`config.mk`:
```
export PLATFORM = asap7
export DESIGN_NAME = uart_rx_frontend_flat
export DESIGN_NICKNAME = d
export VERILOG_FILES = /design/src/rtl/uart_rx_frontend_if.sv /design/src/rtl/uart_rx_frontend.sv /design/src/flat_wrapper.sv
export SDC_FILE = /design/constraint.sdc
export NUM_CORES = 1
export LEC_CHECK = 0
export BUFFER_PORTS_ARGS = -buffer_cell BUFx2_ASAP7_75t_R
export CAP_MARGIN = 0
export CORE_ASPECT_RATIO = 1.25
export CORE_MARGIN = 0.5
export CORE_UTILIZATION = 30
export CORNER = TC
export CTS_BUF_LIST = BUFx2_ASAP7_75t_R
export CTS_CLUSTER_SIZE = 28
export DETAILED_ROUTE_END_ITERATION = 7
export SYNTH_ARGS = -nofsm -noshare
export SYNTH_HDL_FRONTEND = slang
export SYNTH_SLANG_ARGS = --single-unit
```
`constraint.sdc`:
```
# times in ps, capacitances in fF
create_clock -name clk_rx -period 320 [get_ports clk_rx]
set_input_delay 16 -clock clk_rx [delete_from_list [all_inputs] [get_ports clk_rx]]
set_output_delay 16 -clock clk_rx [all_outputs]
set_load 1 [all_outputs]
```
`src/rtl/uart_rx_frontend_if.sv`:
```
// Receive-side byte bus from the UART deframer toward the CDC/FIFO stage.
// master drives the decoded byte and status pulses; slave observes them.
interface uart_rx_frontend_if;
  logic [7:0] rx_data;
  logic       rx_valid;
  logic       frame_err;
  logic       busy;

  modport master (output rx_data, output rx_valid, output frame_err, output busy);
  modport slave  (input  rx_data, input  rx_valid, input  frame_err, input  busy);
endinterface

```
`src/rtl/uart_rx_frontend.sv`:
```
// 8N1 UART receiver: synchronizes rxd, samples mid-bit with a per-bit counter and
// emits one-cycle rx_valid (good stop) or frame_err (low stop) pulses.
module uart_rx_frontend #(
  parameter int unsigned CLKS_PER_BIT = 868
) (
  input  logic                clk_rx,
  input  logic                rst,
  input  logic                rxd,
  uart_rx_frontend_if.master  rx
);
  localparam int unsigned HALF = CLKS_PER_BIT >> 1;
  localparam int unsigned CW   = $clog2(CLKS_PER_BIT);

  localparam logic [2:0] WAIT_IDLE = 3'd0;
  localparam logic [2:0] IDLE      = 3'd1;
  localparam logic [2:0] START     = 3'd2;
  localparam logic [2:0] DATA      = 3'd3;
  localparam logic [2:0] STOP      = 3'd4;

  logic          rxd_m, rxd_s;
  logic [2:0]    state, state_nxt;
  logic [CW-1:0] cnt, cnt_nxt;
  logic [2:0]    idx, idx_nxt;
  logic [7:0]    sh, sh_nxt;
  logic [7:0]    data_q, data_nxt;
  logic          valid_q, valid_nxt;
  logic          err_q, err_nxt;
  logic          busy_q, busy_nxt;

  // Two-flop synchronizer; resets low so WAIT_IDLE must see a real high before arming.
  always_ff @(posedge clk_rx or posedge rst) begin
    if (rst) begin
      rxd_m <= 1'b0;
      rxd_s <= 1'b0;
    end else begin
      rxd_m <= rxd;
      rxd_s <= rxd_m;
    end
  end

  always_ff @(posedge clk_rx or posedge rst) begin
    if (rst) begin
      state   <= WAIT_IDLE;
      cnt     <= '0;
      idx     <= '0;
      sh      <= '0;
      data_q  <= '0;
      valid_q <= 1'b0;
      err_q   <= 1'b0;
      busy_q  <= 1'b0;
    end else begin
      state   <= state_nxt;
      cnt     <= cnt_nxt;
      idx     <= idx_nxt;
      sh      <= sh_nxt;
      data_q  <= data_nxt;
      valid_q <= valid_nxt;
      err_q   <= err_nxt;
      busy_q  <= busy_nxt;
    end
  end

  always_comb begin
    state_nxt = state;
    cnt_nxt   = cnt;
    idx_nxt   = idx;
    sh_nxt    = sh;
    data_nxt  = data_q;
    valid_nxt = 1'b0;
    err_nxt   = 1'b0;

    case (state)
      WAIT_IDLE: begin
        if (rxd_s) state_nxt = IDLE;
      end
      IDLE: begin
        if (!rxd_s) begin
          state_nxt = START;
          cnt_nxt   = '0;
        end
      end
      START: begin
        // Mid-start-bit check: a line already back high was only a glitch.
        if (cnt == CW'(HALF - 1)) begin
          cnt_nxt = '0;
          if (!rxd_s) begin
            state_nxt = DATA;
            idx_nxt   = '0;
          end else begin
            state_nxt = IDLE;
          end
        end else begin
          cnt_nxt = cnt + CW'(1);
        end
      end
      DATA: begin
        if (cnt == CW'(CLKS_PER_BIT - 1)) begin
          sh_nxt[idx] = rxd_s;
          cnt_nxt     = '0;
          idx_nxt     = idx + 3'd1;
          if (idx == 3'd7) state_nxt = STOP;
        end else begin
          cnt_nxt = cnt + CW'(1);
        end
      end
      STOP: begin
        if (cnt == CW'(CLKS_PER_BIT - 1)) begin
          cnt_nxt = '0;
          if (rxd_s) begin
            data_nxt  = sh;
            valid_nxt = 1'b1;
            state_nxt = IDLE;
          end else begin
            err_nxt   = 1'b1;
            state_nxt = WAIT_IDLE;
          end
        end else begin
          cnt_nxt = cnt + CW'(1);
        end
      end
      default: state_nxt = WAIT_IDLE;
    endcase

    busy_nxt = (state_nxt == START) || (state_nxt == DATA) || (state_nxt == STOP);
  end

  assign rx.rx_data   = data_q;
  assign rx.rx_valid  = valid_q;
  assign rx.frame_err = err_q;
  assign rx.busy      = busy_q;
endmodule
```
`src/flat_wrapper.sv`:
```
// flat-port wrapper written by rule: the top's interface ports become plain ports
module uart_rx_frontend_flat 
#(
  parameter int unsigned CLKS_PER_BIT = 868
)
  (clk_rx, rst, rxd, rx_rx_data, rx_rx_valid, rx_frame_err, rx_busy);
  uart_rx_frontend_if rx_i ();
  input  logic clk_rx;
  input  logic rst;
  input  logic rxd;
  output wire logic [$bits(rx_i.rx_data)-1:0] rx_rx_data;
  output wire logic [$bits(rx_i.rx_valid)-1:0] rx_rx_valid;
  output wire logic [$bits(rx_i.frame_err)-1:0] rx_frame_err;
  output wire logic [$bits(rx_i.busy)-1:0] rx_busy;
  assign rx_rx_data = rx_i.rx_data;
  assign rx_rx_valid = rx_i.rx_valid;
  assign rx_frame_err = rx_i.frame_err;
  assign rx_busy = rx_i.busy;
  uart_rx_frontend #(.CLKS_PER_BIT(CLKS_PER_BIT)) u_core (.clk_rx(clk_rx), .rst(rst), .rxd(rxd), .rx(rx_i));
endmodule
```
After elaboration in Yosys (flattened, before gate mapping)
Index checks and enable logic that the tools add are counted.

Bits in registers: 37. Bits of input ports: 3. Output and inout bits: 11.

Add/subtract/negate cells: 2. $lt $le $gt $ge: 2. Equality and inequality tests: 14. Mux-type cells: 26. Reductions and logical operators: 11.

Operator list (count): 10-bit two-way mux (3); 10-bit one-hot mux with 3 select lines (1); 3-bit two-way mux (9); 3-bit one-hot mux with 5 select lines (1); 3-bit by 2-bit equality test with 1-bit output (second input constant) (4); 10-bit by 1-bit adder with 10-bit output (second input constant) (1); 10-bit equality test (second input constant) (1); 10-bit by 9-bit equality test with 1-bit output (second input constant) (1); 3-bit equality test (second input constant) (3); 8-bit bitwise mux (1); 1-bit two-way mux (8); 3-bit one-hot mux with 2 select lines (1); 3-bit by 4-bit less-than comparator with 1-bit output (second input constant) (1); 2-bit by 1-bit != test with 1-bit output (second input constant) (2); 2-bit != test (second input constant) (2); 2-bit AND reduction (2); 4-bit AND reduction (1); 3-bit by 1-bit adder with 3-bit output (second input constant) (1); 1-bit demux with 3-bit select (1); 3-bit by 1-bit equality test with 1-bit output (second input constant) (1); 3-bit by 1-bit >= comparator with 1-bit output (second input constant) (1); 3-bit zero test (1); 3-bit AND reduction (1); 3-bit nonzero test (1); other kinds (5) (6).

Logic depth before layout (Yosys ltp)
Gate-level depths: netlist of the first run.

Word-level depth: 7. Depth in mapped cells: 9. Mapped depth without buffers: 5.

Worst setup path after synthesis of the first run
OpenSTA, ideal clock, no wires.

Path kind: register to register. Start: register u_core.cnt[1]. End: register u_core.data_q[0], in the netlist u_core.rx.rx_data[0]. Arrival: 279.6 ps. Required time: 295.5 ps. Slack: 15.9 ps. Stages on the path, launching flop included: 8. Path through: DFFASRHQNx1 BUFx6f OR2x2 OR5x1 OR5x1 BUFx2 AND2x2 AOI21x1.

Cells in the longest elaborated chain, start to end: 2.

RTL lines: start, declared (RTL line uart_rx_frontend.sv:22) `logic [CW-1:0] cnt, cnt_nxt;`; start signal, assigned (RTL line uart_rx_frontend.sv:53) `cnt <= cnt_nxt;`; 10-bit equality test (RTL line uart_rx_frontend.sv:107) `if (cnt == CW'(CLKS_PER_BIT - 1)) begin`; 3-bit AND reduction (no line); end signal, assigned (RTL line uart_rx_frontend.sv:56) `data_q <= data_nxt;`; end, declared (RTL line uart_rx_frontend.sv:25) `logic [7:0] data_q, data_nxt;`.

Every way passes these cells. A chain may end at the register's enable or synchronous reset.

Worst setup path after layout of the first run
Start: register u_core.cnt[1]. End: register u_core.data_q[4], in the netlist u_core.rx.rx_data[4].

Same word-level chain as after synthesis.

==> flow_summary.toml, run 1 <==
[outcome]
outcome = "finished, final reports clean"

[synth]
netlist.top_cell.by_area = "DFFASRHQNx1_ASAP7_75t_R"
yosys.area.top_type_share_pct = 47.5
synth.cell_area_sq_um = 29.5
post-synth-top-count-cell = "DFFASRHQNx1_ASAP7_75t_R"
yosys_register_bits = 37
ys_top_cells_by_count = "DFFASRHQNx1_ASAP7_75t_R, INVx1_ASAP7_75t_R, AND3x1_ASAP7_75t_R"
synth_comb_area_leader = "simple AND/OR/NAND/NOR gates"
synth.yosys.seq_area_share_pct = 47.5
ys_top_cells_by_area = "DFFASRHQNx1_ASAP7_75t_R, AND3x1_ASAP7_75t_R, AOI21x1_ASAP7_75t_R"
synth-simple-area-share_pct = 27.9
syn-instance-count = 209
proportion_of_synthesized_flip_flops_having_asynchronous_set_or_reset_pct = 100
post_synth_fa_ha_maj_area_fraction_pct = 0
netlist-cell-type-count = 29
syn_area_per_cell_sq_um = 0.141
synth_flop_cell = "DFFASRHQNx1_ASAP7_75t_R"
synth.yosys.warnings = 1
post_synth_xor_area_fraction_pct = 1.09
synth_compound_area_share_pct = 15.0

[detailed_routing]
wl_per_cell_microns = 1.38
ant_nets = 0
route.detailed.vias_per_inst = 5.56
finalWirelength_microns = 486
detail_route.drc_violations = 0
initial_drt_markers = 30
via_count = 1951
dr_pass1_iterations = 4

[floorplan]
rows = 40
die_height_microns = 12.1
die_ar_sq_um = 119
core-area_sq_um = 95.1
io-pin-count = 14
floorplan.initialDensity_pct = 31.0
fp.dieW_microns = 9.87

[cells_and_area]
area_delta_synth_final_pct = 19.6
diodes = 0
final_cell_area_sq_um = 35.3
nFillCells = 526
final_net_count = 273
layout-drive-gt1-share_pct = 27.7
number_of_non_filler_instances_in_the_completed_layout = 351

[grt]
first_global_vias = 1837
grt_usage_pct = 5.35
grt_overflow = 0
grt_first_pass_wirelength_microns = 827
grt_start_max_net_pins = 38

[timing]
layout_min_cycle_time_ps = 305
max_slew_margin_pct = 65.9
timing.final.crit_share_pct = 95.2
timing.fmax_mhz = 3280
rsz0062_at_grt = "false"
timing.final.hold_violations = 0
drv_slew = 0
finClkSkew_ps = 4.92
setup-tns-final_ps = 0
setup_violations = 0
tightestPinTransition_ps = 109

[place]
placed_cell_area_sq_um = 34.5
placedCellCount = 339
detailed_place_hpwl_microns = 375
placement.io_buffers = 13
final_weighted_congestion_in_routability_driven_placement = 0.507

[power_and_ir_drop]
p_leak_nw = 24.5
ir_worst_vdd_mv = 2.53
power-per-cell-area_nw_per_um2 = 10200

[clocking]
cts.sinks = 37
root_buffer = "BUFx2_ASAP7_75t_R"
tritoncts = "built"
tritoncts.num_buffers = 5
worstSkewPairLatency_ps = 53
postCtsSetupBuffers = 0
ctsHtreeMaxLevel = 2
max-clock-path-buffers = 2
clkTransAtPathRegs_ps = 34

[setup_path]
cp_max_fo = 9
setup.worst_path.end_class = "register"
setup.worst_path.start_class = "register"
worstPathArrival_ps = 339
crit_type = "reg -> reg"
critical_path_required_ps = 355

[job]
max_cap_viol_count = 0

[hold_path]
hold_path.class = "in -> reg"
-- state kept, by name, indices dropped and copies added, names as in the netlist --
| register | cells |
|---|---|
| u_core.rxd_s | 1 |
| u_core.sh | 8 |
| u_core.rx.rx_data | 8 |
| u_core.rx.frame_err | 1 |
| u_core.rx.busy | 1 |
| u_core.rx.rx_valid | 1 |
| u_core.rxd_m | 1 |
| u_core.state | 3 |
| u_core.cnt | 10 |
| u_core.idx | 3 |
-- repair_timing --
action,CTS,global route
endpoints found under the setup margin,0,1
hold buffers,4,0
hold endpoints to repair,38,0
gates resized for setup,0,1
-- layout by cell type (no fill, tap or decap), types with 4 or more instances in the layout --
cell type / n
OR5x1_ASAP7_75t_R: 6
NOR2x1_ASAP7_75t_R: 7
OAI21x1_ASAP7_75t_R: 8
AND2x2_ASAP7_75t_R: 14
AND3x1_ASAP7_75t_R: 16
BUFx2_ASAP7_75t_R: 22
OR3x1_ASAP7_75t_R: 10
INVx2_ASAP7_75t_R: 4
OA21x2_ASAP7_75t_R: 5
TIEHIx1_ASAP7_75t_R: 37
INVx1_ASAP7_75t_R: 29
NAND2x1_ASAP7_75t_R: 15
DFFASRHQNx1_ASAP7_75t_R: 37
OR2x2_ASAP7_75t_R: 7
BUFx3_ASAP7_75t_R: 14
AOI21x1_ASAP7_75t_R: 12
OR4x1_ASAP7_75t_R: 7
-- final timing paths --
check,slack [ps],cells after the start,start,to
max,15,5,u_core.cnt[1]$_DFFE_PP0P_,u_core.rx.rx_data[4]$_DFFE_PP0P_
min,9,4,rxd,u_core.rxd_m$_DFF_PP0_
max reg2reg,15,5,u_core.cnt[1]$_DFFE_PP0P_,u_core.rx.rx_data[4]$_DFFE_PP0P_
min reg2reg,45,1,u_core.rxd_m$_DFF_PP0_,u_core.rxd_s$_DFF_PP0_
max in group asynchronous,276,4,rst,u_core.state[0]$_DFF_PP0_
min in group asynchronous,13,4,rst,u_core.rxd_m$_DFF_PP0_
-- logic make-up after synthesis --
| family | after synthesis |
|---|---|
| compound gates | 37 |
| xor+xnor | 2 |
| buf+inv | 43 |
| flops | 37 |
| other cells | 1 |
| simple gates | 89 |
-- metrics by stage --
stage	setup WS, ps	total power [mW]	utilization (%)	hold slack [ps]
6_report	15.4	0.360	37.1	9.00
5_1_grt	6.67	0.376	37.1	3.62
4_1_cts	7.38	0.363	37.1	6.18
3_5_place_dp	9.56	0.298	36.2	21.5
3_3_place_gp	19.4	0.296	36.2	21.5
2_1_floorplan	15.9	0.278	-	5.62
-- metal layers --
metal / routed length (microns) / track usage [%] / vias up
M1: - / - / 794
M2: 182 / 10.8 / 1088
M3: 272 / 12.0 / 59
M4: 22 / 1.63 / 10
M5: 8 / 1.48 / 0
M6: 0 / 0 / 0
M7: 0 / 0 / -
-- layout make-up --
cell class	count	area (sq um)	share of cell area (%)
multi-input combinational	128	13.0	36.8
timing repair buffer	31	2.46	6.98
tap	80	2.33	6.61
sequential	37	14.0	39.7
clock buffer	5	0.365	1.03
inverter	30	1.33	3.76
clock inverter	3	0.175	0.496
tie	37	1.62	4.58
-- worst max-delay path: stages (launching register included) --
cell	delay (ps)
DFFASRHQNx1_ASAP7_75t_R	70
OR2x2_ASAP7_75t_R	28
OR5x1_ASAP7_75t_R	66
OR5x2_ASAP7_75t_R	78
AND2x2_ASAP7_75t_R	31
AOI21x1_ASAP7_75t_R	13
-- report_power, final --
group          switching [mW]  total [mW]  internal (mW)
clock                  0.0457      0.0640         0.0184
sequential             0.0196       0.140          0.121
combinational          0.0803       0.156         0.0756
total                   0.146       0.360          0.215
Power figures use the tool's default switching activity.
==> run 2: changes to the inputs <==
- CELL_PAD_IN_SITES_DETAIL_PLACEMENT: default -> 0
- CELL_PAD_IN_SITES_GLOBAL_PLACEMENT: default -> 1
- PLACE_DENSITY_LB_ADDON: default -> 0.1
- clock period: 320 -> 300 ps (I/O delays scaled with it)
==> run 2 against run 1 <==
Net effect:
- utilization increased by 0.66 points
- largest power group unchanged
- sequential share of layout area decreased by 0.69 points
- combinational power increased by 12%
- highest routed layer unchanged
- non-clock buffer count increased by 7
- register-to-register slack got worse by 9.6 ps
- worst setup slack got worse by 9.6 ps
- critical path type unchanged
- die area unchanged
- sequential power increased by 7%
==> flow_summary.toml, run 2 (same netlist as run 1, synthesis figures left out) <==
[setup_path]
setup.worst_path.end_class = "register"
critical_path.slowest_cell = "DFFASRHQNx1_ASAP7_75t_R"
path_cells = "OR2x2 -> OR5x1 -> BUFx3 -> OR4x2 -> OR3x1 -> AND2x2"
crit_type = "reg -> reg"
critical_path_required_ps = 349
cp_max_fo = 7
cpPeakStageDelay_ps = 75
setup.worst_path.start_class = "register"
worstPathArrival_ps = 344

[power_and_ir_drop]
pwr-share-seq_pct = 38.3
p_sw_share_pct = 39.8
p_comb_share_pct = 44.7
power_switching_mw = 0.156
power-per-cell-area_nw_per_um2 = 10900
relative_contribution_of_the_clock_network_to_total_power_pct = 17.0
p_leak_nw = 25.9
ir_worst_vdd_mv = 3.40
internal_power_mw = 0.235

[clocking]
worstSkewPairLatency_ps = 53
ctsHtreeMaxLevel = 2
max-clock-path-buffers = 2
tritoncts.num_buffers = 5
root_buffer = "BUFx2_ASAP7_75t_R"
tritoncts = "built"
cts.sinks = 37
clkTransAtPathRegs_ps = 34

[timing]
finClkSkew_ps = 5.69
timing.final.hold_violations = 0
drv_slew = 0
timing.final.ws_setup_ps = 5.81
layout_min_cycle_time_ps = 294
timing.fmax_mhz = 3400
max_slew_margin_pct = 63.1
setup-tns-final_ps = 0
setup_violations = 0
tightestPinTransition_ps = 118
rsz0062_at_grt = "false"
timing.final.crit_share_pct = 98.1

[detailed_routing]
m4_length_microns = 19
dr_pass1_iterations = 2
detail_route.wirelength.m2_microns = 210
m3_wirelength_microns = 325
initial_drt_markers = 30
detail_route.drc_violations = 0
wl_per_cell_microns = 1.59
via_count = 2026
finalWirelength_microns = 568
ant_nets = 0
route.detailed.vias_per_inst = 5.68

[floorplan]
core-area_sq_um = 95.1
io-pin-count = 14
floorplan.initialDensity_pct = 31.0
rows = 40
die_height_microns = 12.1
fp.dieW_microns = 9.87
die_ar_sq_um = 119

[cells_and_area]
final_cell_mix = "DFFASRHQNx1_ASAP7_75t_R, TIEHIx1_ASAP7_75t_R, INVx1_ASAP7_75t_R"
diodes = 0
final_net_count = 280
regMostFlops = "u_core.cnt"
area_delta_synth_final_pct = 21.7
largest_reg_flops = 10
layout-drive-gt1-share_pct = 29.2

[place]
final_weighted_congestion_in_routability_driven_placement = 0.511
detailed_place_hpwl_microns = 423
placement.setup.worst_slack_ps = 3.80
placement.io_buffers = 13

[outcome]
outcome = "finished, final reports clean"

[hold_path]
hold_path.class = "in -> reg"

[grt]
grt_first_pass_wirelength_microns = 925
grt_start_max_net_pins = 38
first_global_vias = 1891
grt_overflow = 0
grt_usage_pct = 6.19

[job]
max_cap_viol_count = 0
[run 2: cell count changes in the layout (fill, tap and decap cells not counted)]
| cell | change |
|---|---|
| INVx2_ASAP7_75t_R | -2 |
| OR5x2_ASAP7_75t_R | -1 |
| BUFx6f_ASAP7_75t_R | +1 |
| BUFx3_ASAP7_75t_R | +6 |
| OR5x1_ASAP7_75t_R | +1 |
| BUFx2_ASAP7_75t_R | +1 |
| OR4x1_ASAP7_75t_R | -1 |
| OR4x2_ASAP7_75t_R | +1 |
[run 2: worst paths after layout]
path                                      startpoint                                to  slack (ps)  cells past startpoint
setup / recovery           u_core.cnt[1]$_DFFE_PP0P_          u_core.sh[1]$_DFFE_PP0P_           6                      6
hold / removal                                   rxd            u_core.rxd_m$_DFF_PP0_           7                      4
setup reg to reg           u_core.cnt[1]$_DFFE_PP0P_          u_core.sh[1]$_DFFE_PP0P_           6                      6
hold reg to reg               u_core.rxd_m$_DFF_PP0_            u_core.rxd_s$_DFF_PP0_          45                      1
max in group asynchronous                        rst         u_core.cnt[8]$_DFFE_PP0P_         254                      4
min in group asynchronous                        rst  u_core.rx.rx_data[7]$_DFFE_PP0P_          13                      4
[run 2: final cells by class]
cell class / instances / area, sq um
flip-flops and latches: 37 / 14.0
well taps: 80 / 2.33
clock inverters: 1 / 0.0583
tie cells: 37 / 1.62
inverters: 30 / 1.33
fillers: 519 / 59.1
multi-input cells: 128 / 13.0
clock buffers: 6 / 0.437
repair buffers: 38 / 3.13
[run 2: per-stage QoR]
step                      cells  hold WS (ps)  area (sq um)  power (mW)  util, %
after floorplan             245          4.62          31.1       0.296        -
after global placement      345          20.4          35.0       0.329     36.9
after detailed placement    345          20.5          35.0       0.328     36.9
after CTS                   356          4.14          35.8       0.396     37.7
after global routing        357          3.85          35.9       0.409     37.8
final                       357          7.12          35.9       0.391     37.8
[run 2: what timing repair did]
item / CTS / global route
setup buffers: 0 / 1
gates resized for setup: 1 / 0
setup endpoints to repair: 3 / 1
hold endpoints to repair: 38 / 0
hold buffers: 4 / 0
pin swaps: 0 / 1
[run 2: critical path, delay by kind of cell, from the launching register on]
family        cells  cell delay [ps]
simple gates      5              188
buf+inv           1               26
flops             1               75
[run 2: power by group through the flow]
stage,clock network [mW],logic [mW],registers (mW)
3_5_place_dp,0,0.174,0.154
5_1_grt,0.0729,0.184,0.152
2_1_floorplan,0,0.143,0.153
3_3_place_gp,0,0.175,0.154
6_report,0.0663,0.175,0.150
4_1_cts,0.0697,0.176,0.150
[run 2: routing by layer]
layer / GRT usage (%) / part of all wire, % / up-vias
M1: - / - / 807
M2: 12.0 / 37 / 1157
M3: 14.3 / 57 / 49
M4: 1.53 / 3.3 / 13
M5: 2.00 / 2.3 / 0
M6: 0 / 0 / 0
M7: 0 / 0 / -
